This run uses the ASAP7 PDK with modified .lib files. The gates' delay, capacitance and power values were changed, so the results differ from those of the original ASAP7. The other PDK files (.lef, .gds, wire RC) are unchanged.

$ cat config.mk
export PLATFORM = asap7
export DESIGN_NAME = stack_block_sequencer_flat
export DESIGN_NICKNAME = d
export VERILOG_FILES = /design/src/rtl/stack_block_sequencer_if.sv /design/src/rtl/stack_block_sequencer.sv /design/src/flat_wrapper.sv
export SDC_FILE = /design/constraint.sdc
export NUM_CORES = 1
export LEC_CHECK = 0
export ABC_AREA = 1
export BUFFER_PORTS_ARGS = -buffer_cell BUFx4_ASAP7_75t_R
export CAP_MARGIN = 20
export CORE_ASPECT_RATIO = 0.8
export CORE_MARGIN = 1
export CORE_UTILIZATION = 40
export CORNER = TC
export CTS_CLUSTER_DIAMETER = 5
export DETAILED_ROUTE_END_ITERATION = 8
export PLACE_DENSITY = 0.7
export SETUP_SLACK_MARGIN = 20.0
export SLEW_MARGIN = 20
export SYNTH_ARGS = -nofsm -noshare
export SYNTH_HDL_FRONTEND = slang
export SYNTH_SLANG_ARGS = --single-unit
export TC_NLDM_LIB_FILES = /design/modified/asap7sc7p5t_AO_RVT_TT_nldm_211120.lib /design/modified/asap7sc7p5t_INVBUF_RVT_TT_nldm_220122.lib /design/modified/asap7sc7p5t_OA_RVT_TT_nldm_211120.lib /design/modified/asap7sc7p5t_SIMPLE_RVT_TT_nldm_211120.lib /design/modified/asap7sc7p5t_SEQ_RVT_TT_nldm_220123.lib
$ cat constraint.sdc
# times in ps, capacitances in fF
create_clock -name clk -period 350 [get_ports clk]
set_input_delay 0 -clock clk [delete_from_list [all_inputs] [get_ports clk]]
set_output_delay 0 -clock clk [all_outputs]
set_load 1 [all_outputs]
$ cat src/rtl/stack_block_sequencer_if.sv
// Stack bus and register-file write port of the PUSHA/POPA block sequencer.
// master = sequencer side, slave = BIU / register file side.
interface stack_block_sequencer_if;
    // mem_req/mem_addr/mem_we/mem_wdata are held stable while mem_req=1 until the
    // cycle mem_ack=1 completes the transfer; mem_rdata is valid only in that cycle,
    // and mem_ack with mem_req=0 carries no meaning.
    logic        mem_req;
    logic        mem_we;
    logic [15:0] mem_addr;
    logic [15:0] mem_wdata;
    logic        mem_ack;
    logic [15:0] mem_rdata;
    logic        rf_we;
    logic [1:0]  rf_write_part;
    logic [2:0]  rf_write_id;
    logic [15:0] rf_write_data;

    modport master (
        output mem_req, mem_we, mem_addr, mem_wdata,
        output rf_we, rf_write_part, rf_write_id, rf_write_data,
        input  mem_ack, mem_rdata
    );

    modport slave (
        input  mem_req, mem_we, mem_addr, mem_wdata,
        input  rf_we, rf_write_part, rf_write_id, rf_write_data,
        output mem_ack, mem_rdata
    );
endinterface

$ cat src/rtl/stack_block_sequencer.sv
// V30MZ PUSHA/POPA sequencer: 8 stack transfers in architectural order, then SP update.
// Optional macro STACK_SEQ_POPA_SKIP_SP_EN drops the bus read of the SP slot during POPA.
module stack_block_sequencer #(
    parameter int NUM_REGISTERS = 8,
    parameter int SP_INDEX      = 4
) (
    input  logic                               clk,
    input  logic                               reset,
    input  logic                               start,
    input  logic                               op,
    input  logic [NUM_REGISTERS-1:0][15:0]     registers,
    output logic                               busy,
    output logic                               done,
    output logic [1:0]                         state_dbg,
    stack_block_sequencer_if.master            bus
);
    typedef enum logic [1:0] {IDLE, XFER, DRAIN, FINISH} state_t;

    localparam logic [2:0]  LAST_ID = 3'(NUM_REGISTERS - 1);
    localparam logic [2:0]  SP_ID   = 3'(SP_INDEX);
    localparam logic [15:0] FRAME   = 16'(2 * NUM_REGISTERS);

    state_t                         state_q, state_d;
    logic [2:0]                     k_q, k_d, k_next;
    logic                           pop_q;
    logic [NUM_REGISTERS-1:0][15:0] snap_q;
    logic [15:0]                    sp0;
    logic                           capture;
    logic                           req_q, req_d, we_q, we_d;
    logic [15:0]                    addr_q, addr_d, wdata_q, wdata_d;
    logic                           rf_we_q, rf_we_d, done_q, done_d;
    logic [2:0]                     rf_id_q, rf_id_d;
    logic [15:0]                    rf_data_q, rf_data_d;

    assign sp0 = snap_q[SP_INDEX];

    always_comb begin
        state_d   = state_q;
        k_d       = k_q;
        req_d     = req_q;
        we_d      = we_q;
        addr_d    = addr_q;
        wdata_d   = wdata_q;
        rf_we_d   = 1'b0;
        rf_id_d   = 3'd0;
        rf_data_d = 16'd0;
        done_d    = 1'b0;
        capture   = 1'b0;
        k_next    = k_q + 3'd1;
`ifdef STACK_SEQ_POPA_SKIP_SP_EN
        // The SP slot is never read during POPA; hop straight over its address.
        if (pop_q && (LAST_ID - k_next) == SP_ID) begin
            k_next = k_q + 3'd2;
        end
`endif
        case (state_q)
            IDLE: begin
                if (start) begin
                    capture = 1'b1;
                    state_d = XFER;
                    k_d     = 3'd0;
                    req_d   = 1'b1;
                    we_d    = ~op;
                    addr_d  = op ? registers[SP_INDEX] : registers[SP_INDEX] - 16'd2;
                    wdata_d = op ? 16'd0 : registers[0];
                end
            end
            XFER: begin
                if (bus.mem_ack) begin
                    // Popped SP word is discarded; SP is only written in FINISH.
                    if (pop_q && (LAST_ID - k_q) != SP_ID) begin
                        rf_we_d   = 1'b1;
                        rf_id_d   = LAST_ID - k_q;
                        rf_data_d = bus.mem_rdata;
                    end
                    if (k_q == LAST_ID) begin
                        req_d   = 1'b0;
                        we_d    = 1'b0;
                        addr_d  = 16'd0;
                        wdata_d = 16'd0;
                        if (pop_q) begin
                            state_d = DRAIN;
                        end else begin
                            state_d   = FINISH;
                            rf_we_d   = 1'b1;
                            rf_id_d   = SP_ID;
                            rf_data_d = sp0 - FRAME;
                            done_d    = 1'b1;
                        end
                    end else begin
                        k_d     = k_next;
                        addr_d  = pop_q ? sp0 + {12'd0, k_next, 1'b0}
                                        : sp0 - {12'd0, k_next, 1'b0} - 16'd2;
                        wdata_d = pop_q ? 16'd0 : snap_q[k_next];
                    end
                end
            end
            DRAIN: begin
                state_d   = FINISH;
                rf_we_d   = 1'b1;
                rf_id_d   = SP_ID;
                rf_data_d = sp0 + FRAME;
                done_d    = 1'b1;
            end
            FINISH:  state_d = IDLE;
            default: state_d = IDLE;
        endcase
    end

    always_ff @(posedge clk) begin
        if (reset) begin
            state_q   <= IDLE;
            k_q       <= 3'd0;
            pop_q     <= 1'b0;
            snap_q    <= '0;
            req_q     <= 1'b0;
            we_q      <= 1'b0;
            addr_q    <= 16'd0;
            wdata_q   <= 16'd0;
            rf_we_q   <= 1'b0;
            rf_id_q   <= 3'd0;
            rf_data_q <= 16'd0;
            done_q    <= 1'b0;
        end else begin
            state_q   <= state_d;
            k_q       <= k_d;
            req_q     <= req_d;
            we_q      <= we_d;
            addr_q    <= addr_d;
            wdata_q   <= wdata_d;
            rf_we_q   <= rf_we_d;
            rf_id_q   <= rf_id_d;
            rf_data_q <= rf_data_d;
            done_q    <= done_d;
            if (capture) begin
                pop_q  <= op;
                snap_q <= registers;
            end
        end
    end

    assign busy              = (state_q != IDLE);
    assign done              = done_q;
    assign state_dbg         = state_q;
    assign bus.mem_req       = req_q;
    assign bus.mem_we        = we_q;
    assign bus.mem_addr      = addr_q;
    assign bus.mem_wdata     = wdata_q;
    assign bus.rf_we         = rf_we_q;
    assign bus.rf_write_part = {2{rf_we_q}};
    assign bus.rf_write_id   = rf_id_q;
    assign bus.rf_write_data = rf_data_q;
endmodule
$ cat src/flat_wrapper.sv
// flat-port wrapper written by rule: the top's interface ports become plain ports
module stack_block_sequencer_flat 
#(
    parameter int NUM_REGISTERS = 8,
    parameter int SP_INDEX      = 4
)
  (clk, reset, start, op, registers, busy, done, state_dbg, bus_mem_req, bus_mem_we, bus_mem_addr, bus_mem_wdata, bus_rf_we, bus_rf_write_part, bus_rf_write_id, bus_rf_write_data, bus_mem_ack, bus_mem_rdata);
  stack_block_sequencer_if bus_i ();
  input  logic clk;
  input  logic reset;
  input  logic start;
  input  logic op;
  input  logic [NUM_REGISTERS-1:0][15:0] registers;
  output logic busy;
  output logic done;
  output logic [1:0] state_dbg;
  output wire logic [$bits(bus_i.mem_req)-1:0] bus_mem_req;
  output wire logic [$bits(bus_i.mem_we)-1:0] bus_mem_we;
  output wire logic [$bits(bus_i.mem_addr)-1:0] bus_mem_addr;
  output wire logic [$bits(bus_i.mem_wdata)-1:0] bus_mem_wdata;
  output wire logic [$bits(bus_i.rf_we)-1:0] bus_rf_we;
  output wire logic [$bits(bus_i.rf_write_part)-1:0] bus_rf_write_part;
  output wire logic [$bits(bus_i.rf_write_id)-1:0] bus_rf_write_id;
  output wire logic [$bits(bus_i.rf_write_data)-1:0] bus_rf_write_data;
  input wire logic [$bits(bus_i.mem_ack)-1:0] bus_mem_ack;
  input wire logic [$bits(bus_i.mem_rdata)-1:0] bus_mem_rdata;
  assign bus_mem_req = bus_i.mem_req;
  assign bus_mem_we = bus_i.mem_we;
  assign bus_mem_addr = bus_i.mem_addr;
  assign bus_mem_wdata = bus_i.mem_wdata;
  assign bus_rf_we = bus_i.rf_we;
  assign bus_rf_write_part = bus_i.rf_write_part;
  assign bus_rf_write_id = bus_i.rf_write_id;
  assign bus_rf_write_data = bus_i.rf_write_data;
  assign bus_i.mem_ack = bus_mem_ack;
  assign bus_i.mem_rdata = bus_mem_rdata;
  stack_block_sequencer #(.NUM_REGISTERS(NUM_REGISTERS), .SP_INDEX(SP_INDEX)) u_core (.clk(clk), .reset(reset), .start(start), .op(op), .registers(registers), .busy(busy), .done(done), .state_dbg(state_dbg), .bus(bus_i));
endmodule
$ cat asap7_excerpts/config.mk
# Some lines of asap7/config.mk
# The design's config.mk overrides what is set with ?=.
export DONT_USE_CELLS          = *x1p*_ASAP7* *xp*_ASAP7*
export DONT_USE_CELLS          += SDF* ICG*
export MIN_ROUTING_LAYER       ?= M2
export MIN_CLK_ROUTING_LAYER   ?= M4
export MAX_ROUTING_LAYER       ?= M7
$ cat asap7_excerpts/tech.lef
# Some lines of asap7/lef/asap7_tech_1x_201209.lef
LAYER M2
  TYPE ROUTING ;
  DIRECTION HORIZONTAL ;
  WIDTH 0.018 ;
  PITCH 0.045 0.036 ;
END M2
LAYER M3
  TYPE ROUTING ;
  DIRECTION VERTICAL ;
  PITCH 0.036 ;
  WIDTH 0.018 ;
END M3
LAYER M4
  TYPE ROUTING ;
  DIRECTION HORIZONTAL ;
  PITCH 0.048 ;
  WIDTH 0.024 ;
END M4
LAYER M5
  TYPE ROUTING ;
  DIRECTION VERTICAL ;
  PITCH 0.048 ;
  WIDTH 0.024 ;
END M5
LAYER M6
  TYPE ROUTING ;
  DIRECTION HORIZONTAL ;
  PITCH 0.064 ;
  WIDTH 0.032 ;
END M6
LAYER M7
  TYPE ROUTING ;
  DIRECTION VERTICAL ;
  PITCH 0.064 ;
  WIDTH 0.032 ;
  TYPE ROUTING ;
  DIRECTION VERTICAL ;
END M7
# Some lines of asap7/lef/asap7sc7p5t_28_R_1x_220121a.lef
SITE asap7sc7p5t
  CLASS CORE ;
  SIZE 0.054 BY 0.270 ;
END asap7sc7p5t
$ cat asap7_excerpts/setRC.tcl
# Some lines of asap7/setRC.tcl
# kohm/um and fF/um, for estimates until the routed wires are extracted.
set_layer_rc -layer M2 -resistance 4.62311E-02 -capacitance 1.84542E-01
set_layer_rc -layer M3 -resistance 3.63251E-02 -capacitance 1.53955E-01
set_layer_rc -layer M4 -resistance 2.03083E-02 -capacitance 1.89434E-01
set_layer_rc -layer M5 -resistance 1.93005E-02 -capacitance 1.71593E-01
set_layer_rc -layer M6 -resistance 1.18619E-02 -capacitance 1.76146E-01
set_layer_rc -layer M7 -resistance 1.25311E-02 -capacitance 1.47030E-01
set_wire_rc -signal -resistance 3.23151E-02 -capacitance 1.73323E-01
set_wire_rc -clock -resistance 5.13971E-02 -capacitance 1.44549E-01
$ cat asap7_excerpts/modified/cells.lib
/* Modified .lib (not the original ASAP7 values) */
/* An excerpt, not the whole library; the values are the modified ones that the flow read. Cells:
   for some kinds of gate, the type with the most instances after synthesis of run 1. It also covers
   part of the worst setup path after layout of run 1. Delay tables are given for some arcs of that
   path, cut to the rows and columns near its slews and loads. Where several tables fit an arc's
   edges, the slowest sets its delay; tables that set no delay on this path are left out. The other
   tables are samples, cut to their first index points. Units and nominal conditions, the same in
   each file, are given once. Other cells, attributes and tables are omitted. */
/* /design/modified/asap7sc7p5t_AO_RVT_TT_nldm_211120.lib (modified) */
library (asap7sc7p5t_AO_RVT_TT_nldm_211120) {
  delay_model : table_lookup;
  capacitive_load_unit (1,ff);
  leakage_power_unit : "1pW";
  time_unit : "1ps";
  voltage_unit : "1V";
  input_threshold_pct_fall : 50;
  input_threshold_pct_rise : 50;
  nom_voltage : 0.7;
  output_threshold_pct_fall : 50;
  output_threshold_pct_rise : 50;
  slew_lower_threshold_pct_fall : 10;
  slew_lower_threshold_pct_rise : 10;
  slew_upper_threshold_pct_fall : 90;
  slew_upper_threshold_pct_rise : 90;
  lu_table_template (delay_template_7x7_x1) {
    variable_1 : input_net_transition;
    variable_2 : total_output_net_capacitance;
  }
  cell (AO21x1_ASAP7_75t_R) {
    area : 0.08748;
    leakage_power () {
      value : 69.1598;
    }
    pin (Y) {
      direction : output;
      function : "(A1 * A2) + (B)";
    }
    pin (A1) {
      direction : input;
      capacitance : 0.728393;
    }
    pin (A2) {
      direction : input;
      capacitance : 0.746726;
    }
    pin (B) {
      direction : input;
      capacitance : 0.747665;
    }
  }
  cell (AOI21x1_ASAP7_75t_R) {
    area : 0.11664;
    pin (Y) {
      direction : output;
      function : "(!A1 * !B) + (!A2 * !B)";
      timing () {
        related_pin : "B";
        timing_sense : negative_unate;
        timing_type : combinational;
        when : "(A1 * !A2)";
        cell_fall (delay_template_7x7_x1) {
          index_1 ("5, 10");
          index_2 ("0.36, 0.72, 1.44");
          values ( \
            "4.75654, 5.5571, 7.14129", \
            "6.05185, 6.9981, 8.57707" \
          );
        }
      }
    }
    pin (A1) {
      direction : input;
      capacitance : 1.4574;
    }
    pin (A2) {
      direction : input;
      capacitance : 1.26191;
    }
    pin (B) {
      direction : input;
      capacitance : 1.48602;
    }
  }
}
/* /design/modified/asap7sc7p5t_INVBUF_RVT_TT_nldm_220122.lib (modified) */
library (asap7sc7p5t_INVBUF_RVT_TT_nldm_211120) {
  lu_table_template (delay_template_7x7_x1) {
    variable_1 : input_net_transition;
    variable_2 : total_output_net_capacitance;
  }
  power_lut_template (power_template_7x7_x1) {
    variable_1 : input_transition_time;
    variable_2 : total_output_net_capacitance;
  }
  cell (BUFx2_ASAP7_75t_R) {
    area : 0.0729;
    leakage_power () {
      value : 106.412;
    }
    pin (Y) {
      direction : output;
      function : "A";
    }
    pin (A) {
      direction : input;
      capacitance : 0.507565;
    }
  }
  cell (BUFx3_ASAP7_75t_R) {
    area : 0.08748;
    pin (Y) {
      direction : output;
      function : "A";
      timing () {
        related_pin : "A";
        timing_sense : positive_unate;
        timing_type : combinational;
        cell_fall (delay_template_7x7_x1) {
          index_1 ("20, 40, 80");
          index_2 ("1.44, 2.88");
          values ( \
            "18.4989, 20.3586", \
            "23.712, 25.6684", \
            "30.9137, 33.0184" \
          );
        }
      }
    }
    pin (A) {
      direction : input;
      capacitance : 0.59811;
    }
  }
  cell (INVx1_ASAP7_75t_R) {
    area : 0.04374;
    leakage_power () {
      value : 21.9983;
    }
    pin (Y) {
      direction : output;
      function : "!A";
      timing () {
        related_pin : "A";
        timing_sense : negative_unate;
        timing_type : combinational;
        cell_fall (delay_template_7x7_x1) {
          index_1 ("40, 80");
          index_2 ("0.72, 1.44, 2.88, 5.76");
          values ( \
            "15.5247, 20.8524, 28.7623, 41.0073", \
            "20.3083, 27.7499, 38.84, 55.1567" \
          );
        }
      }
      internal_power () {
        related_pin : "A";
        rise_power (power_template_7x7_x1) {
          index_1 ("5, 10, 20");
          index_2 ("0.72, 1.44, 2.88");
          values ( \
            "0.0948293, 0.0973105, 0.0989867", \
            "0.0906649, 0.0930056, 0.0937225", \
            "0.0892047, 0.0906844, 0.0936257" \
          );
        }
      }
    }
    pin (A) {
      direction : input;
      capacitance : 0.781109;
    }
  }
}
/* /design/modified/asap7sc7p5t_OA_RVT_TT_nldm_211120.lib (modified) */
library (asap7sc7p5t_OA_RVT_TT_nldm_211120) {
  lu_table_template (delay_template_7x7_x1) {
    variable_1 : input_net_transition;
    variable_2 : total_output_net_capacitance;
  }
  power_lut_template (power_template_7x7_x1) {
    variable_1 : input_transition_time;
    variable_2 : total_output_net_capacitance;
  }
  cell (OA21x2_ASAP7_75t_R) {
    area : 0.10206;
    leakage_power () {
      value : 76.4635;
    }
    pin (Y) {
      direction : output;
      function : "(A1 * B) + (A2 * B)";
      timing () {
        related_pin : "B";
        timing_sense : positive_unate;
        timing_type : combinational;
        when : "(A1 * !A2)";
        cell_fall (delay_template_7x7_x1) {
          index_1 ("5, 10, 20");
          index_2 ("1.44, 2.88");
          values ( \
            "14.3726, 16.9121", \
            "15.9036, 18.4408", \
            "18.9614, 21.4985" \
          );
        }
      }
      internal_power () {
        related_pin : "B";
        when : "(!A1 * A2)";
        rise_power (power_template_7x7_x1) {
          index_1 ("5, 10, 20");
          index_2 ("1.44, 2.88");
          values ( \
            "0.154469, 0.161933", \
            "0.151176, 0.158415", \
            "0.147454, 0.150806" \
          );
        }
      }
    }
    pin (A1) {
      direction : input;
      capacitance : 0.693355;
    }
    pin (A2) {
      direction : input;
      capacitance : 0.731114;
    }
    pin (B) {
      direction : input;
      capacitance : 0.715817;
    }
  }
}
/* /design/modified/asap7sc7p5t_SIMPLE_RVT_TT_nldm_211120.lib (modified) */
library (asap7sc7p5t_SIMPLE_RVT_TT_nldm_211120) {
  lu_table_template (delay_template_7x7_x1) {
    variable_1 : input_net_transition;
    variable_2 : total_output_net_capacitance;
  }
  cell (AND2x2_ASAP7_75t_R) {
    area : 0.08748;
    pin (Y) {
      direction : output;
      function : "(A * B)";
      timing () {
        related_pin : "A";
        timing_sense : positive_unate;
        timing_type : combinational;
        cell_fall (delay_template_7x7_x1) {
          index_1 ("40, 80, 160");
          index_2 ("2.88, 5.76");
          values ( \
            "23.2727, 26.7898", \
            "29.9952, 33.6851", \
            "39.4874, 43.4029" \
          );
        }
      }
    }
    pin (A) {
      direction : input;
      capacitance : 0.43016;
    }
    pin (B) {
      direction : input;
      capacitance : 0.468427;
    }
  }
  cell (AND3x1_ASAP7_75t_R) {
    area : 0.08748;
    leakage_power () {
      value : 58.4408;
    }
    pin (Y) {
      direction : output;
      function : "(A * B * C)";
    }
    pin (A) {
      direction : input;
      capacitance : 0.524882;
    }
    pin (B) {
      direction : input;
      capacitance : 0.492183;
    }
    pin (C) {
      direction : input;
      capacitance : 0.491538;
    }
  }
  cell (FAx1_ASAP7_75t_R) {
    area : 0.20412;
    leakage_power () {
      value : 93.3632;
    }
    pin (CON) {
      direction : output;
      function : "(!A * !B) + (!A * !CI) + (!B * !CI)";
      timing () {
        related_pin : "CI";
        timing_sense : negative_unate;
        timing_type : combinational;
        when : "(!A * B)";
        cell_rise (delay_template_7x7_x1) {
          index_1 ("5, 10, 20");
          index_2 ("1.44, 2.88");
          values ( \
            "29.7177, 43.6515", \
            "31.5707, 45.5159", \
            "35.359, 49.2852" \
          );
        }
      }
    }
    pin (SN) {
      direction : output;
      function : "(A * B * !CI) + (A * !B * CI) + (!A * B * CI) + (!A * !B * !CI)";
    }
    pin (A) {
      direction : input;
      capacitance : 2.33851;
    }
    pin (B) {
      direction : input;
      capacitance : 2.55579;
    }
    pin (CI) {
      direction : input;
      capacitance : 1.91291;
    }
  }
  cell (NAND2x1_ASAP7_75t_R) {
    area : 0.08748;
    leakage_power () {
      value : 36.4942;
    }
    pin (Y) {
      direction : output;
      function : "(!A) + (!B)";
      timing () {
        related_pin : "A";
        timing_sense : negative_unate;
        timing_type : combinational;
        cell_rise (delay_template_7x7_x1) {
          index_1 ("5, 10, 20");
          index_2 ("0.72, 1.44, 2.88");
          values ( \
            "11.8299, 15.2091, 21.8", \
            "13.7854, 17.2756, 23.8445", \
            "17.9558, 21.3801, 28.0304" \
          );
        }
      }
    }
    pin (A) {
      direction : input;
      capacitance : 1.109;
    }
    pin (B) {
      direction : input;
      capacitance : 1.10917;
    }
  }
  cell (NOR2x1_ASAP7_75t_R) {
    area : 0.08748;
    leakage_power () {
      value : 49.2377;
    }
    pin (Y) {
      direction : output;
      function : "(!A * !B)";
      timing () {
        related_pin : "B";
        timing_sense : negative_unate;
        timing_type : combinational;
        cell_rise (delay_template_7x7_x1) {
          index_1 ("5, 10, 20");
          index_2 ("0.72, 1.44");
          values ( \
            "6.16495, 8.37218", \
            "7.28509, 9.54705", \
            "9.20843, 11.8689" \
          );
        }
      }
    }
    pin (A) {
      direction : input;
      capacitance : 1.16158;
    }
    pin (B) {
      direction : input;
      capacitance : 1.17993;
    }
  }
  cell (OR3x1_ASAP7_75t_R) {
    area : 0.08748;
    leakage_power () {
      value : 51.369;
    }
    pin (Y) {
      direction : output;
      function : "(A) + (B) + (C)";
      timing () {
        related_pin : "B";
        timing_sense : positive_unate;
        timing_type : combinational;
        cell_fall (delay_template_7x7_x1) {
          index_1 ("5, 10, 20, 40");
          index_2 ("0.72, 1.44, 2.88");
          values ( \
            "27.1559, 30.7189, 36.5775", \
            "28.2849, 31.8346, 37.7131", \
            "30.6564, 34.2077, 40.0827", \
            "35.0919, 38.6864, 44.6097" \
          );
        }
      }
    }
    pin (A) {
      direction : input;
      capacitance : 0.627;
    }
    pin (B) {
      direction : input;
      capacitance : 0.586246;
    }
    pin (C) {
      direction : input;
      capacitance : 0.586549;
    }
  }
  cell (XOR2x2_ASAP7_75t_R) {
    area : 0.16038;
    leakage_power () {
      value : 124.433;
    }
    pin (Y) {
      direction : output;
      function : "(A * !B) + (!A * B)";
      timing () {
        related_pin : "B";
        timing_sense : negative_unate;
        timing_type : combinational;
        when : "A";
        cell_fall (delay_template_7x7_x1) {
          index_1 ("5, 10, 20");
          index_2 ("1.44, 2.88, 5.76");
          values ( \
            "24.73, 27.521, 32.3253", \
            "25.8066, 28.5911, 33.399", \
            "27.8111, 30.5924, 35.4059" \
          );
        }
      }
    }
    pin (A) {
      direction : input;
      capacitance : 1.12342;
    }
    pin (B) {
      direction : input;
      capacitance : 1.18588;
    }
  }
}
/* /design/modified/asap7sc7p5t_SEQ_RVT_TT_nldm_220123.lib (modified) */
library (asap7sc7p5t_SEQ_RVT_TT_nldm_220123) {
  lu_table_template (delay_template_7x7) {
    variable_1 : input_net_transition;
    variable_2 : total_output_net_capacitance;
  }
  power_lut_template (passive_power_template_7x1) {
    variable_1 : input_transition_time;
  }
  cell (DFFHQNx1_ASAP7_75t_R) {
    area : 0.2916;
    leakage_power () {
      value : 112.571;
    }
    pin (QN) {
      direction : output;
      function : "IQN";
      timing () {
        related_pin : "CLK";
        timing_sense : non_unate;
        timing_type : rising_edge;
        cell_fall (delay_template_7x7) {
          index_1 ("5, 10, 20, 40");
          index_2 ("2.88, 5.76, 11.52");
          values ( \
            "59.5343, 72.0849, 92.9228", \
            "61.2899, 73.8409, 94.6737", \
            "64.5938, 77.1479, 97.988", \
            "70.2779, 82.8341, 103.69" \
          );
        }
      }
    }
    pin (CLK) {
      direction : input;
      capacitance : 0.541199;
      internal_power () {
        when : "(!D * !QN)";
        fall_power (passive_power_template_7x1) {
          index_1 ("5, 10");
          values ( \
            "0.619744, 0.616037" \
          );
        }
      }
    }
    pin (D) {
      direction : input;
      capacitance : 0.637057;
    }
    ff (IQN,IQNN) {
      clocked_on : "CLK";
      next_state : "!D";
    }
  }
}
Results with the modified .lib:
## After elaboration in Yosys (flattened, before gate mapping)

Cells that the tools add are included.

- Bitwise gates (word level): 1
- Equality and inequality tests: 9
- Order comparisons: 1
- Mux-type cells: 50
- Reductions and logical operators: 8
- $add $sub $neg: 8

Operators with widths:

| operator | number |
|---|---|
| $mux 16 | 15 |
| $pmux 16 s2 | 3 |
| $bmux 16 s3 | 1 |
| $sub 16x2->16 const B | 2 |
| $mux 3 | 7 |
| $add 16x4->16 | 1 |
| $add 16x5->16 const B | 1 |
| $sub 16x4->16 | 1 |
| $sub 16x5->16 const B | 1 |
| $mux 1 | 14 |
| $pmux 3 s2 | 2 |
| $pmux 1 s2 | 4 |
| $pmux 2 s4 | 1 |
| $reduce_and 4->1 | 2 |
| $mux 2 | 3 |
| $ne 2x2->1 const B | 3 |
| $reduce_and 3->1 | 2 |
| $eq 2x2->1 const B | 2 |
| $lt 3x4->1 const B | 1 |
| $reduce_bool 2->1 | 2 |
| $add 3x1->3 const B | 1 |
| $eq 3x3->1 const B | 1 |
| $ne 3x3->1 const B | 1 |
| $sub 3x3->3 const A | 1 |
| other kinds (5) | 5 |

- Logic and storage cells: 96
- Input port bits: 149
- Register bits: 189

## Longest topological paths before layout

Gate-level depths: netlist of run 1.

- Depth after elaboration: 8
- Mapped depth: 15
- Mapped depth without buffers: 14

## Least setup slack after synthesis of run 1

Ideal clock, no wire load.

- Path kind: reg-to-reg
- From: register u_core.k_q[1]
- To: register u_core.addr_q[13], in the netlist u_core.bus.mem_addr[13]
- Clock period less this slack: 393.5 ps
- Setup slack: -43.5 ps
- Cell stages (with the launch flop): 14
- Data arrival time: 373.3 ps
- Cells stage by stage: DFFHQNx1 -> NOR2x2 -> NOR2x2 -> XOR2x2 -> OR3x1 -> OA21x2 -> FAx1 -> INVx1 -> NOR2x1 -> AND5x1 -> AO21x1 -> XOR2x2 -> AOI21x1 -> NOR2x1

- Longest elaborated chain between the ends: 7
- Elaborated cells on any way between the ends: 9
- Those cells by class: add/sub (4); eq/ne (1); mux (4)

RTL lines:

| what | line | RTL |
|---|---|---|
| from (decl) | stack_block_sequencer.sv:24 | `logic [2:0] k_q, k_d, k_next;` |
| from (signal assigned) | stack_block_sequencer.sv:126 | `k_q <= k_d;` |
| $add 3x1->3 | stack_block_sequencer.sv:49 | `k_next = k_q + 3'd1;` |
| $sub 16x4->16 | stack_block_sequencer.sv:93 | `: sp0 - {12'd0, k_next, 1'b0} - 16'd2;` |
| $sub 16x2->16 | stack_block_sequencer.sv:93 |  |
| $mux 16 | stack_block_sequencer.sv:92 | `addr_d = pop_q ? sp0 + {12'd0, k_next, 1'b0}` |
| $mux 16 (*) | stack_block_sequencer.sv:76 | `if (k_q == LAST_ID) begin` |
| $mux 16 (*) | stack_block_sequencer.sv:69 | `if (bus.mem_ack) begin` |
| $pmux 16 s2 (*) | stack_block_sequencer.sv:56 | `case (state_q)` |
| to (signal assigned) | stack_block_sequencer.sv:129 | `addr_q <= addr_d;` |
| to (decl) | stack_block_sequencer.sv:30 | `logic [15:0] addr_q, addr_d, wdata_q, wdata_d;` |

Mark *: on every way between the ends. The rest lies on a longest branch, timed or not. The select of a mux whose other input is x is not followed.
A chain may end at the register's enable or synchronous reset.

## Worst setup path in the final report of run 1

- From: register u_core.k_q[0]
- To: register u_core.addr_q[15], in the netlist u_core.bus.mem_addr[15]

Same word-level chain as after synthesis.

## Use of the excerpt's cells after synthesis of run 1

Instances and area:

| cell | number | total area (sq um) |
|---|---|---|
| OA21x2 | 239 | 24.392 |
| INVx1 | 220 | 9.623 |
| DFFHQNx1 | 173 | 50.447 |
| BUFx2 | 90 | 6.561 |
| NOR2x1 | 79 | 6.911 |
| AO21x1 | 56 | 4.899 |
| AND3x1 | 51 | 4.461 |
| NAND2x1 | 46 | 4.024 |
| AND2x2 | 39 | 3.412 |
| AOI21x1 | 25 | 2.916 |
| XOR2x2 | 19 | 3.047 |
| OR3x1 | 4 | 0.350 |
| BUFx3 | 3 | 0.262 |
| FAx1 | 2 | 0.408 |
| types not in the excerpt (19) | 158 | 20.485 |
| total | 1204 | 142.199 |

## Cell delays on the worst setup path of the routed design of run 1

Extracted parasitics: loads include the wires, and delays are computed at the effective capacitance, not at the whole load.

- Path kind: reg-to-reg
- Launch clock arrival: 69.3 ps

Arc by arc:

| cell | pins | edges | input wire delay (ps) | input slew (ps) | output load (fF) | cell delay (ps) | arrival at the output (ps) |
|---|---|---|---|---|---|---|---|
| DFFHQNx1 | CLK to QN | rise to fall | 0.0 | 14.4 | 4.09 | 67.9 | 137.1 |
| AND2x2 | A to Y | fall to fall | 0.2 | 44.7 | 3.22 | 24.4 | 161.7 |
| NOR2x2 | B to Y | fall to rise | 0.3 | 11.2 | 2.02 | 8.5 | 170.5 |
| XOR2x2 | B to Y | rise to fall | 0.2 | 10.9 | 1.36 | 25.8 | 196.5 |
| OR3x1 | B to Y | fall to fall | 0.1 | 10.8 | 0.96 | 29.6 | 226.2 |
| OA21x2 | B to Y | fall to fall | 0.1 | 13.4 | 2.08 | 18.0 | 244.3 |
| FAx1 | CI to CON | fall to rise | 0.2 | 11.7 | 1.66 | 34.3 | 278.7 |
| INVx1 | A to Y | rise to fall | 0.1 | 59.3 | 1.92 | 27.3 | 306.2 |
| BUFx3 | A to Y | fall to fall | 0.1 | 31.7 | 1.85 | 22.1 | 328.3 |
| NOR2x1 | A to Y | fall to rise | 0.1 | 8.1 | 1.43 | 9.9 | 338.4 |
| AND3x1 | C to Y | rise to rise | 0.1 | 20.5 | 1.87 | 20.9 | 359.4 |
| AND2x4 | B to Y | rise to rise | 0.1 | 15.5 | 2.24 | 13.9 | 373.4 |
| AOI21x1 | B to Y | rise to fall | 0.2 | 6.8 | 1.36 | 7.4 | 381.1 |
| AOI21x1 | A2 to Y | fall to rise | 0.1 | 14.9 | 1.41 | 13.1 | 394.3 |
| AOI21x1 | A2 to Y | rise to fall | 0.1 | 25.2 | 1.26 | 11.4 | 405.8 |
| NOR2x1 | B to Y | fall to rise | 0.1 | 13.2 | 0.68 | 7.7 | 413.7 |

- Data arrival time: 413.7 ps
- Data required time: 407.2 ps
- Setup slack: -6.5 ps

Results with the modified .lib:
==> results of run 1 <==
==> registers in the layout, indices dropped and copies added (netlist names) <==
register,count
u_core.snap_q,96
u_core.bus.mem_addr,16
u_core.bus.mem_wdata,16
u_core.bus.rf_write_data,16
u_core.sp0,16
u_core.bus.rf_write_id,3
u_core.k_q,3
u_core.state_dbg,2
u_core.bus.mem_req,1
u_core.bus.mem_we,1
u_core.bus.rf_we,1
u_core.done,1
u_core.pop_q,1
==> metal layers <==
layer | GRT usage | part of all wire | vias to the layer above
M1 | - | - | 5482
M2 | 0.282 | 0.37 | 7398
M3 | 0.201 | 0.46 | 1107
M4 | 0.0444 | 0.13 | 151
M5 | 0.0299 | 0.036 | 0
M6 | 0 | 0 | 0
M7 | 0 | 0 | -
==> cells by family (layout without fill, tap and decap cells) <==
family                   count (synthesis)  in the layout
AO/OA/AOI/OAI                          451            451
buffers and inverters                  324           1090
AND/OR/NAND/NOR                        235            235
flip-flops                             173            173
XOR/XNOR                                19             19
adder cells (fa/ha/maj)                  2              2
==> final cells by class <==
class,count,area [um2],share of cell area
flip-flops and latches,173,50.4,0.237
multi-input cells,707,74.6,0.350
inverters,227,10.3,0.0482
clock inverters,9,0.787,0.00370
repair buffers,831,68.3,0.321
well taps,124,3.62,0.0170
clock buffers,23,4.86,0.0228
==> path summary, 6_finish.rpt <==
| path | start | to | slack [ps] | depth (start not counted) |
|---|---|---|---|---|
| worst min register to register | u_core.bus.mem_addr[2]$_SDFFE_PP0P_ | u_core.bus.mem_addr[2]$_SDFFE_PP0P_ | 59 | 1 |
| worst max-delay path | u_core.k_q[0]$_SDFFE_PP0P_ | u_core.bus.mem_addr[15]$_SDFFE_PP0P_ | -6 | 15 |
| worst max register to register | u_core.k_q[0]$_SDFFE_PP0P_ | u_core.bus.mem_addr[15]$_SDFFE_PP0P_ | -6 | 15 |
| worst min-delay path | registers[10] | u_core.bus.mem_wdata[10]$_SDFFE_PP0P_ | 3 | 6 |
==> where the power goes <==
group	switching, mW	leakage (nW)	internal, mW
clock	0.262	6.10	0.325
combinational	0.247	103	0.277
sequential	0.0275	19.1	0.693
total	0.536	128	1.30
==> Yosys cell counts (all sizes together) <==
| master | n |
|---|---|
| OAI21 | 37 |
| AND5 | 1 |
| AO221 | 20 |
| AND4 | 5 |
| XOR2 | 19 |
| AOI221 | 13 |
| AOI211 | 2 |
| AOI21 | 25 |
| OA21 | 239 |
| AND2 | 39 |
| NOR2 | 82 |
| OR3 | 4 |
| OA211 | 27 |
| AO22 | 1 |
| FA | 2 |
| OR4 | 1 |
| NAND2 | 47 |
| AND3 | 51 |
| NOR3 | 5 |
| OAI22 | 1 |
| DFFHQN | 173 |
| AO32 | 28 |
| AOI22 | 2 |
| BUF | 97 |
| AO21 | 56 |
| INV | 227 |
==> tightest hold or removal path, stage by stage <==
cell,delay (ps)
BUFx2,13
BUFx4,20
BUFx2,15
INVx1,11
OAI21x1,8
OA21x2,19
==> what timing repair did <==
item	4_1_cts	5_1_grt
hold buffers	310	239
setup buffers	3	9
endpoints found under the hold margin	165	153
endpoints found under the setup margin	13	17
pin swaps	12	11
gates resized for setup	7	3
==> results.md, run 1 <==
* Unique masters post-synth at 33
* Worst slack, placed at -9.80 ps
* Sequential element share of the synthesized area at 0.355
* PwrDens at around 8600 nW/um2
* Final Core Density at 0.605
* Slew Limit Fails at 0
* Synth warn at 1
* Root buffer cell: BUFx4
* Synth Instances at between 1000 and 1500
* XOR/XNOR Fraction of Synth Area at 0.0214
* Overall power at 1.83 mW
* CP Max Fanout at 4
* Top cell by count, worst path: AOI21x1
* Worst relative slew slack at 0.485
* Vias in the first global route at approximately 12000
* Peak VDD IR at slightly above 4000 uV
* CTS tree: done
* Antenna-violating nets left at 0
* Largest net degree at the start of global routing at 76
* Hold Fails Final Rpt at 0
* Max Cap Viol at 0
* Hold Path Class: input pin to flip-flop
* # diodes at 0
* DIE HEIGHT at ~19 um
* Leak at 128 nW
* Synth Area per Inst at 0.118 um2
* WL/cell at between 2 and 2.5 um
* Critical Path Start Type: flip-flop
* Setup TNS at -11.6 ps
* Clock Path Buffers at 2
* Worst-Skew Late Latency at between 70 and 80 ps
* Cell Chain, Critical Path: AND2x2, NOR2x2, XOR2x2, OR3x1, OA21x2, FAx1, INVx1, BUFx3, NOR2x1, AND3x1, AND2x4, AOI21x1, AOI21x1, AOI21x1, NOR2x1
* Final hold slack at 3.21 ps
* Core region area at ~350 um2
* RSZ-0062 raised after global routing: true
* Failing checks: negative setup slack
* Worst path arrival time at between 400 and 500 ps
* Total I/O pin count at 209
* Crit path max-delay cell type: DFFHQNx1
* Placed standard-cell area at between 150 and 200 um2
* Setup WS post-layout at -6.47 ps
* Nets at between 2000 and 2500
* CP delay by family, top: simple AND/OR/NAND/NOR gates
* Status: finished with violations
* Commonest cells after routing, fill and taps aside: BUFx2 (549), OA21x2 (239), INVx1 (213), BUFx4 (211), DFFHQNx1 (173)
* Die Wd at between 20 and 25 um
* Pre-Repair DR Iteration Count at 4
* Worst setup EP type: flip-flop
* Gr ovfl total at 0
* Cells after DPL at roughly 1500
* Final Non-Filler Cells at around 2100
* Critical path required time at 407 ps
* Number of port buffers at 208
* Largest family of logic cells by synthesized area: compound AO/OA/AOI/OAI gates
* Commonest non-fill, non-tap cell in the layout: BUFx2
* First-pass GRT wire length at 6270 um
* Post-DP HPWL at around 2900 um
* Largest cells by area after synthesis: DFFHQNx1 (35%), OA21x2 (17%), INVx1 (6.8%)
* Fin area at around 210 um2
* M3 routed WL at 2120 um
* Clk pin slew, worst setup/hold paths at around 14 ps
* Initial DRC count at between 200 and 250
* Slowest Stage Delay on Critical Path at 68 ps
* M4 WL post-DR at 595 um
* GP Congestion at just over 0.6
* Final clock skew at about 5.3 ps
* Post-detailed-route via-to-cell ratio at 6.75
* Final period util at 1.02
* CTS Buf Count at 17
* Die area at 435 um2
* Post-synthesis compound-gate area fraction at 0.348
* Kind of critical path: flip-flop to flip-flop
* Sink Count at around 170
* Rows at 62
* Crit path buf inv count at 2
* Worst Tran Pin Value at 165 ps
* Layout area overhead at 49.7%
* # DRC at 0
* Adder-cell area share of the yosys netlist at 0.00287
* Synthesized area at between 100 and 150 um2
* Post-synth top area share at 0.355
* Htree depth at 4
* Share of layout cells above drive strength 1 at 0.613
* Starting Density at 0.404
* Setup-failing EPs final at 2
* DRT M2 WL at around 1700 um
* Routed WL at between 4000 and 5000 um
* Fin crit period at 356 ps
* Seq cells post-synth at approximately 170
* Via count at 14100
* Syn nets at 1355
* Yosys top cell by area: DFFHQNx1
* Gr usage total at 0.113
* Fillers at roughly 1700
* Fmax at roughly 2800 MHz
* Simple-gate share of the synthesized area at 0.150
Power figures use the tool's default switching activity.
==> run 2, diff against run 1 <==
--- a/config.mk
+++ b/config.mk
@@ -9,12 +9,11 @@
 export BUFFER_PORTS_ARGS = -buffer_cell BUFx4_ASAP7_75t_R
 export CAP_MARGIN = 20
 export CORE_ASPECT_RATIO = 0.8
-export CORE_MARGIN = 1
 export CORE_UTILIZATION = 40
 export CORNER = TC
 export CTS_CLUSTER_DIAMETER = 5
 export DETAILED_ROUTE_END_ITERATION = 8
-export PLACE_DENSITY = 0.7
+export PLACE_DENSITY = 0.59
 export SETUP_SLACK_MARGIN = 20.0
 export SLEW_MARGIN = 20
 export SYNTH_ARGS = -nofsm -noshare
==> constraint.sdc (replaced) <==
# times in ps, capacitances in fF
create_clock -name clk -period 365 [get_ports clk]
set_input_delay 0 -clock clk [delete_from_list [all_inputs] [get_ports clk]]
set_output_delay 0 -clock clk [all_outputs]
set_load 1 [all_outputs]
Results with the modified .lib:
==> results.md, run 2 (synthesized netlist as in run 1, its figures left out) <==
* Nets at 2094
* CP Max Fanout at 3
* Slowest Stage Delay on Critical Path at 67 ps
* Setup-failing EPs final at 0
* Largest net degree at the start of global routing at 59
* Vias in the first global route at ~12000
* Layout area overhead at 48.6%
* Die area at approximately 440 um2
* Share of layout cells above drive strength 1 at 0.611
* Htree depth at 4
* Kind of critical path: flip-flop to flip-flop
* Critical Path Start Type: flip-flop
* Gr ovfl total at 0
* Total I/O pin count at around 210
* Cells after DPL at roughly 1500
* Final hold slack at 4.05 ps
* Antenna-violating nets left at 0
* CP delay by family, top: simple AND/OR/NAND/NOR gates
* Worst setup EP type: flip-flop
* Reg2Reg Setup Slack at between 10 and 15 ps
* Status: finished, final reports clean
* Max Cap Viol at 0
* Placed standard-cell area at 164 um2
* Setup WS post-layout at around 11 ps
* Leak at between 100 and 150 nW
* Initial DRC count at approximately 260
* Clock Path Buffers at 2
* Routed WL at ~4500 um
* Commonest cells after routing, fill and taps aside: BUFx2 (549), OA21x2 (239), INVx1 (213), BUFx4 (212), DFFHQNx1 (173)
* Hold Fails Final Rpt at 0
* Hold Path Class: input pin to flip-flop
* Die Wd at between 20 and 25 um
* Crit path max-delay cell type: DFFHQNx1
* Commonest non-fill, non-tap cell in the layout: BUFx2
* Critical path required time at between 400 and 500 ps
* Starting Density at 0.404
* Reg2reg start: u_core.k_q[1]$_SDFFE_PP0P_
* Root buffer cell: BUFx4
* Sink Count at between 150 and 200
* Fin crit period at 354 ps
* Fillers at between 1500 and 2000
* Crit path buf inv count at 2
* Gr usage total at 0.117
* # DRC at 0
* RSZ-0062 raised after global routing: true
* WHS Path Cells at 6
* Final period util at 0.970
* Hold path start: registers[3]
* WL/cell at 2.16 um
* GP Congestion at just over 0.6
* Worst relative slew slack at 0.480
* PwrDens at between 8000 and 9000 nW/um2
* Final clock skew at slightly below 6 ps
* Final Non-Filler Cells at approximately 2100
* Cell Chain, Critical Path: AND2x2, NOR2x2, XOR2x2, OR3x1, OA21x2, FAx1, INVx1, BUFx3, NOR2x2, AND5x1, AO21x1, XOR2x2, AOI21x1, NOR2x1
* Worst-Skew Late Latency at approximately 71 ps
* # diodes at 0
* Worst slack, placed at -4.64 ps
* Worst Tran Pin Value at roughly 170 ps
* Worst r2r dst: u_core.bus.mem_addr[13]$_SDFFE_PP0P_
* Worst path arrival time at 412 ps
* Core region area at around 350 um2
* Rows at between 60 and 70
* Fin area at ~210 um2
* Hold EP: u_core.bus.mem_wdata[3]$_SDFFE_PP0P_
* Post-detailed-route via-to-cell ratio at approximately 6.6
* CTS Buf Count at 17
* Worst r2r path cells at 14
* Via count at between 10000 and 15000
* Max reg flops at 96
* Clk pin slew, worst setup/hold paths at between 15 and 20 ps
* Post-DP HPWL at around 3000 um
* DIE HEIGHT at approximately 19 um
* Most flop-heavy register: u_core.snap_q
* Peak VDD IR at ~3100 uV
* First-pass GRT wire length at ~6400 um
* Slew Limit Fails at 0
* Number of port buffers at ~210
* Overall power at ~1.7 mW
* CTS tree: done
* Pre-Repair DR Iteration Count at 4
* Fmax at approximately 2800 MHz
-- run 2: cell types whose count changed in the layout (fill, tap and decap cells not counted), moves of 2 or more --
cell,before,now
BUFx16f,4,1
BUFx3,64,49
BUFx6f,10,12
INVx5,2,0
-- run 2: worst register-to-register path, stage by stage (launching register included) --
cell and delay [ps]:
DFFHQNx1 67, AND2x2 22, NOR2x2 9, XOR2x2 26, OR3x1 27, OA21x2 18, FAx1 35, INVx1 24
BUFx3 21, NOR2x2 9, AND5x1 25, AO21x1 16, XOR2x2 23, AOI21x1 10, NOR2x1 9
-- run 2: layer usage --
layer / global-route usage / vias to the layer above / wire [um]
M1: - / 5454 / -
M2: 0.294 / 7261 / 1860
M3: 0.208 / 902 / 2020
M4: 0.0425 / 149 / 467
M5: 0.0286 / 5 / 147
M6: 0 / 0 / 1
M7: 0 / - / 0
-- run 2: repair_timing --
item,CTS,global route
pin swaps,10,8
endpoints found under the hold margin,165,156
gates resized for setup,3,8
setup endpoints to repair,9,12
hold buffers,308,241
setup buffers,8,6
-- run 2: per-stage QoR --
step | utilization | setup TNS, ps
final | 0.601 | 0
after global routing | 0.601 | 0
after CTS | 0.548 | 0
after detailed placement | 0.468 | -4.64
after global placement | 0.468 | -0.339
after floorplan | - | -64.9
-- run 2: worst max-delay path by stage --
stage,startpoint,to,slack [ps],cells after the start
after global routing,u_core.k_q[1]$_SDFFE_PP0P_,u_core.bus.mem_addr[13]$_SDFFE_PP0P_,0.8,14
after global placement,u_core.k_q[0]$_SDFFE_PP0P_,u_core.bus.mem_addr[15]$_SDFFE_PP0P_,-0.3,15
after floorplan,u_core.k_q[1]$_SDFFE_PP0P_,u_core.bus.mem_addr[13]$_SDFFE_PP0P_,-23,13
after CTS,u_core.k_q[1]$_SDFFE_PP0P_,u_core.bus.mem_addr[13]$_SDFFE_PP0P_,9,14
after detailed placement,u_core.k_q[0]$_SDFFE_PP0P_,u_core.bus.mem_addr[15]$_SDFFE_PP0P_,-5,15
final,u_core.k_q[1]$_SDFFE_PP0P_,u_core.bus.mem_addr[13]$_SDFFE_PP0P_,11,14
-- run 2: final cells by class --
type	instances	area [um2]	area share
clock buffers	24	4.43	0.0210
clock inverters	8	0.642	0.00304
inverters	227	10.2	0.0485
multi-input cells	707	74.8	0.354
flip-flops and latches	173	50.4	0.239
well taps	124	3.62	0.0171
repair buffers	817	67.2	0.318
-- run 2: power by group --
| part | total [mW] | internal, mW | switching (mW) | leakage, nW |
|---|---|---|---|---|
| Combinational | 0.496 | 0.264 | 0.232 | 101 |
| Clock | 0.519 | 0.277 | 0.242 | 5.39 |
| Sequential | 0.693 | 0.664 | 0.0282 | 19.1 |
| Total | 1.71 | 1.20 | 0.502 | 126 |
==> run 3, diff against run 2 <==
--- a/config.mk
+++ b/config.mk
@@ -7,7 +7,7 @@
 export LEC_CHECK = 0
 export ABC_AREA = 1
 export BUFFER_PORTS_ARGS = -buffer_cell BUFx4_ASAP7_75t_R
-export CAP_MARGIN = 20
+export CAP_MARGIN = 5
 export CORE_ASPECT_RATIO = 0.8
 export CORE_UTILIZATION = 40
 export CORNER = TC
==> constraint.sdc (replaced) <==
# times in ps, capacitances in fF
create_clock -name clk -period 365 [get_ports clk]
set_input_delay 73 -clock clk [delete_from_list [all_inputs] [get_ports clk]]
set_output_delay 73 -clock clk [all_outputs]
set_load 1 [all_outputs]
Results with the modified .lib:
==> results.md, run 3 (synthesized netlist as in run 1, its figures left out) <==
* Status: finished, final reports clean
* Slew Limit Fails at 0
* Commonest non-fill, non-tap cell in the layout: OA21x2
* CP delay by family, top: simple AND/OR/NAND/NOR gates
* Initial DRC count at 246
* Number of port buffers at 208
* # DRC at 0
* Most flop-heavy register: u_core.snap_q
* Clock Path Buffers at 2
* Hold path start: bus_mem_rdata[0]
* Final clock skew at just over 6 ps
* CTS Buf Count at 17
* Worst path arrival time at a little over 400 ps
* Routed WL at 4050 um
* Gr ovfl total at 0
* Via count at ~11000
* Reg2Reg Setup Slack at ~9.7 ps
* Clock share of power at 0.319
* Vias in the first global route at roughly 10000
* P_sw at around 0.47 mW
* Critical Path Start Type: flip-flop
* Worst Tran Pin Value at 166 ps
* CP Max Fanout at 4
* Rows at 62
* Final hold slack at 23.4 ps
* Sequential power share at 0.438
* Power share of the combinational group at 0.243
* Final Core Density at 0.489
* Total I/O pin count at between 200 and 250
* Antenna-violating nets left at 0
* Top cell by count, worst path: AOI21x1
* GP Congestion at approximately 0.6
* Setup TNS at 0 ps
* Core region area at around 350 um2
* CTS tree: done
* First-pass GRT wire length at 5950 um
* Leak at 94.6 nW
* Worst r2r dst: u_core.bus.mem_addr[15]$_SDFFE_PP0P_
* RSZ-0062 raised after global routing: true
* Worst setup EP type: flip-flop
* Layout area overhead at 21.0%
* Hold Path Class: input pin to flip-flop
* # diodes at 0
* Fin area at 172 um2
* PwrDens at about 9000 nW/um2
* Worst relative slew slack at 0.481
* Setup-failing EPs final at 0
* WL/cell at 2.63 um
* Post-detailed-route via-to-cell ratio at roughly 7.4
* Gr usage total at 0.111
* Commonest cells after routing, fill and taps aside: OA21x2 (239), INVx1 (213), BUFx4 (212), DFFHQNx1 (173), NOR2x1 (78)
* Die Wd at between 20 and 25 um
* Cell Int Power at approximately 1.1 mW
* Fin crit period at between 300 and 400 ps
* Final Non-Filler Cells at between 1500 and 2000
* Nets at 1555
* Largest net degree at the start of global routing at just over 60
* Reg2reg start: u_core.k_q[1]$_SDFFE_PP0P_
* Die area at about 440 um2
* Share of layout cells above drive strength 1 at 0.462
* DIE HEIGHT at between 15 and 20 um
* Slowest Stage Delay on Critical Path at 51 ps
* Critical path required time at ~420 ps
* Post-DP HPWL at slightly above 3000 um
* Setup WS post-layout at between 9 and 10 ps
* Placed standard-cell area at between 150 and 200 um2
* Worst-Skew Late Latency at between 70 and 80 ps
* Cells after DPL at ~1500
* Kind of critical path: flip-flop to flip-flop
* Max Cap Viol at 0
* Sink Count at 173
* Hold EP: u_core.bus.rf_write_data[0]$_SDFF_PP0_
* Pre-Repair DR Iteration Count at 4
* Cell Chain, Critical Path: BUFx3, NOR2x2, NOR2x2, XOR2x2, OR3x1, OA21x2, FAx1, INVx1, BUFx3, NOR2x1, AND3x1, AND2x4, AOI21x1, AOI21x1, AOI21x1, NOR2x1
* Final period util at 0.973
* Worst r2r path cells at 16
* Crit path buf inv count at 3
* Fmax at 2810 MHz
* WHS Path Cells at 2
* Sw Ratio at 0.297
* Htree depth at 4
* Clk pin slew, worst setup/hold paths at 15 ps
* Peak VDD IR at between 3000 and 4000 uV
* Starting Density at 0.404
* Hold Fails Final Rpt at 0
* Max reg flops at 96
* Root buffer cell: BUFx4
* Overall power at ~1.6 mW
* Worst slack, placed at -1.19 ps
* Crit path max-delay cell type: DFFHQNx1
run 3: cell count changes in the layout (fill, tap and decap cells not counted), moves of 2 or more:
cell / delta
BUFx6f: +3
INVx4: -2
BUFx2: -549
BUFx3: +8
run 3: how the worst max path moves through the flow:
stage | start | endpoint | cells past startpoint
floorplan | u_core.k_q[1]$_SDFFE_PP0P_ | u_core.bus.mem_addr[13]$_SDFFE_PP0P_ | 13
global placement | u_core.k_q[0]$_SDFFE_PP0P_ | u_core.bus.mem_addr[15]$_SDFFE_PP0P_ | 15
detailed placement | u_core.k_q[0]$_SDFFE_PP0P_ | u_core.bus.mem_addr[15]$_SDFFE_PP0P_ | 15
CTS | u_core.k_q[1]$_SDFFE_PP0P_ | u_core.bus.mem_addr[15]$_SDFFE_PP0P_ | 15
global route | u_core.k_q[0]$_SDFFE_PP0P_ | u_core.bus.mem_addr[15]$_SDFFE_PP0P_ | 16
finish | u_core.k_q[1]$_SDFFE_PP0P_ | u_core.bus.mem_addr[15]$_SDFFE_PP0P_ | 16
run 3: power by group through the flow:
stage                     Combinational, mW  Sequential [mW]  Clock [mW]
after global placement                0.377            0.711           0
final                                 0.384            0.692       0.503
after detailed placement              0.376            0.711           0
after CTS                             0.382            0.693       0.509
after global routing                  0.400            0.694       0.526
after floorplan                       0.274            0.703           0
run 3: timing repair:
action / 4_1_cts / 5_1_grt
pin swaps: 9 / 9
hold buffers: 0 / 0
gates cloned: 1 / 0
resized for setup: 5 / 6
endpoints found under the setup margin: 8 / 14
setup buffers: 10 / 9
run 3: per-layer routing:
layer / wire (um) / vias to the layer above / GRT usage
M3: 1660 / 786 / 0.183
M5: 151 / 2 / 0.0311
M7: 0 / - / 0
M1: - / 4376 / -
M6: 0 / 0 / 0
M4: 452 / 137 / 0.0415
M2: 1790 / 6142 / 0.293
run 3: cell type report:
| class | count | area, um2 |
|---|---|---|
| inverters | 227 | 10.3 |
| clock buffers | 24 | 4.30 |
| multi-input cells | 707 | 74.6 |
| flip-flops and latches | 173 | 50.4 |
| fillers | 1913 | 180 |
| clock inverters | 8 | 0.627 |
| repair buffers | 278 | 28.2 |
| well taps | 124 | 3.62 |
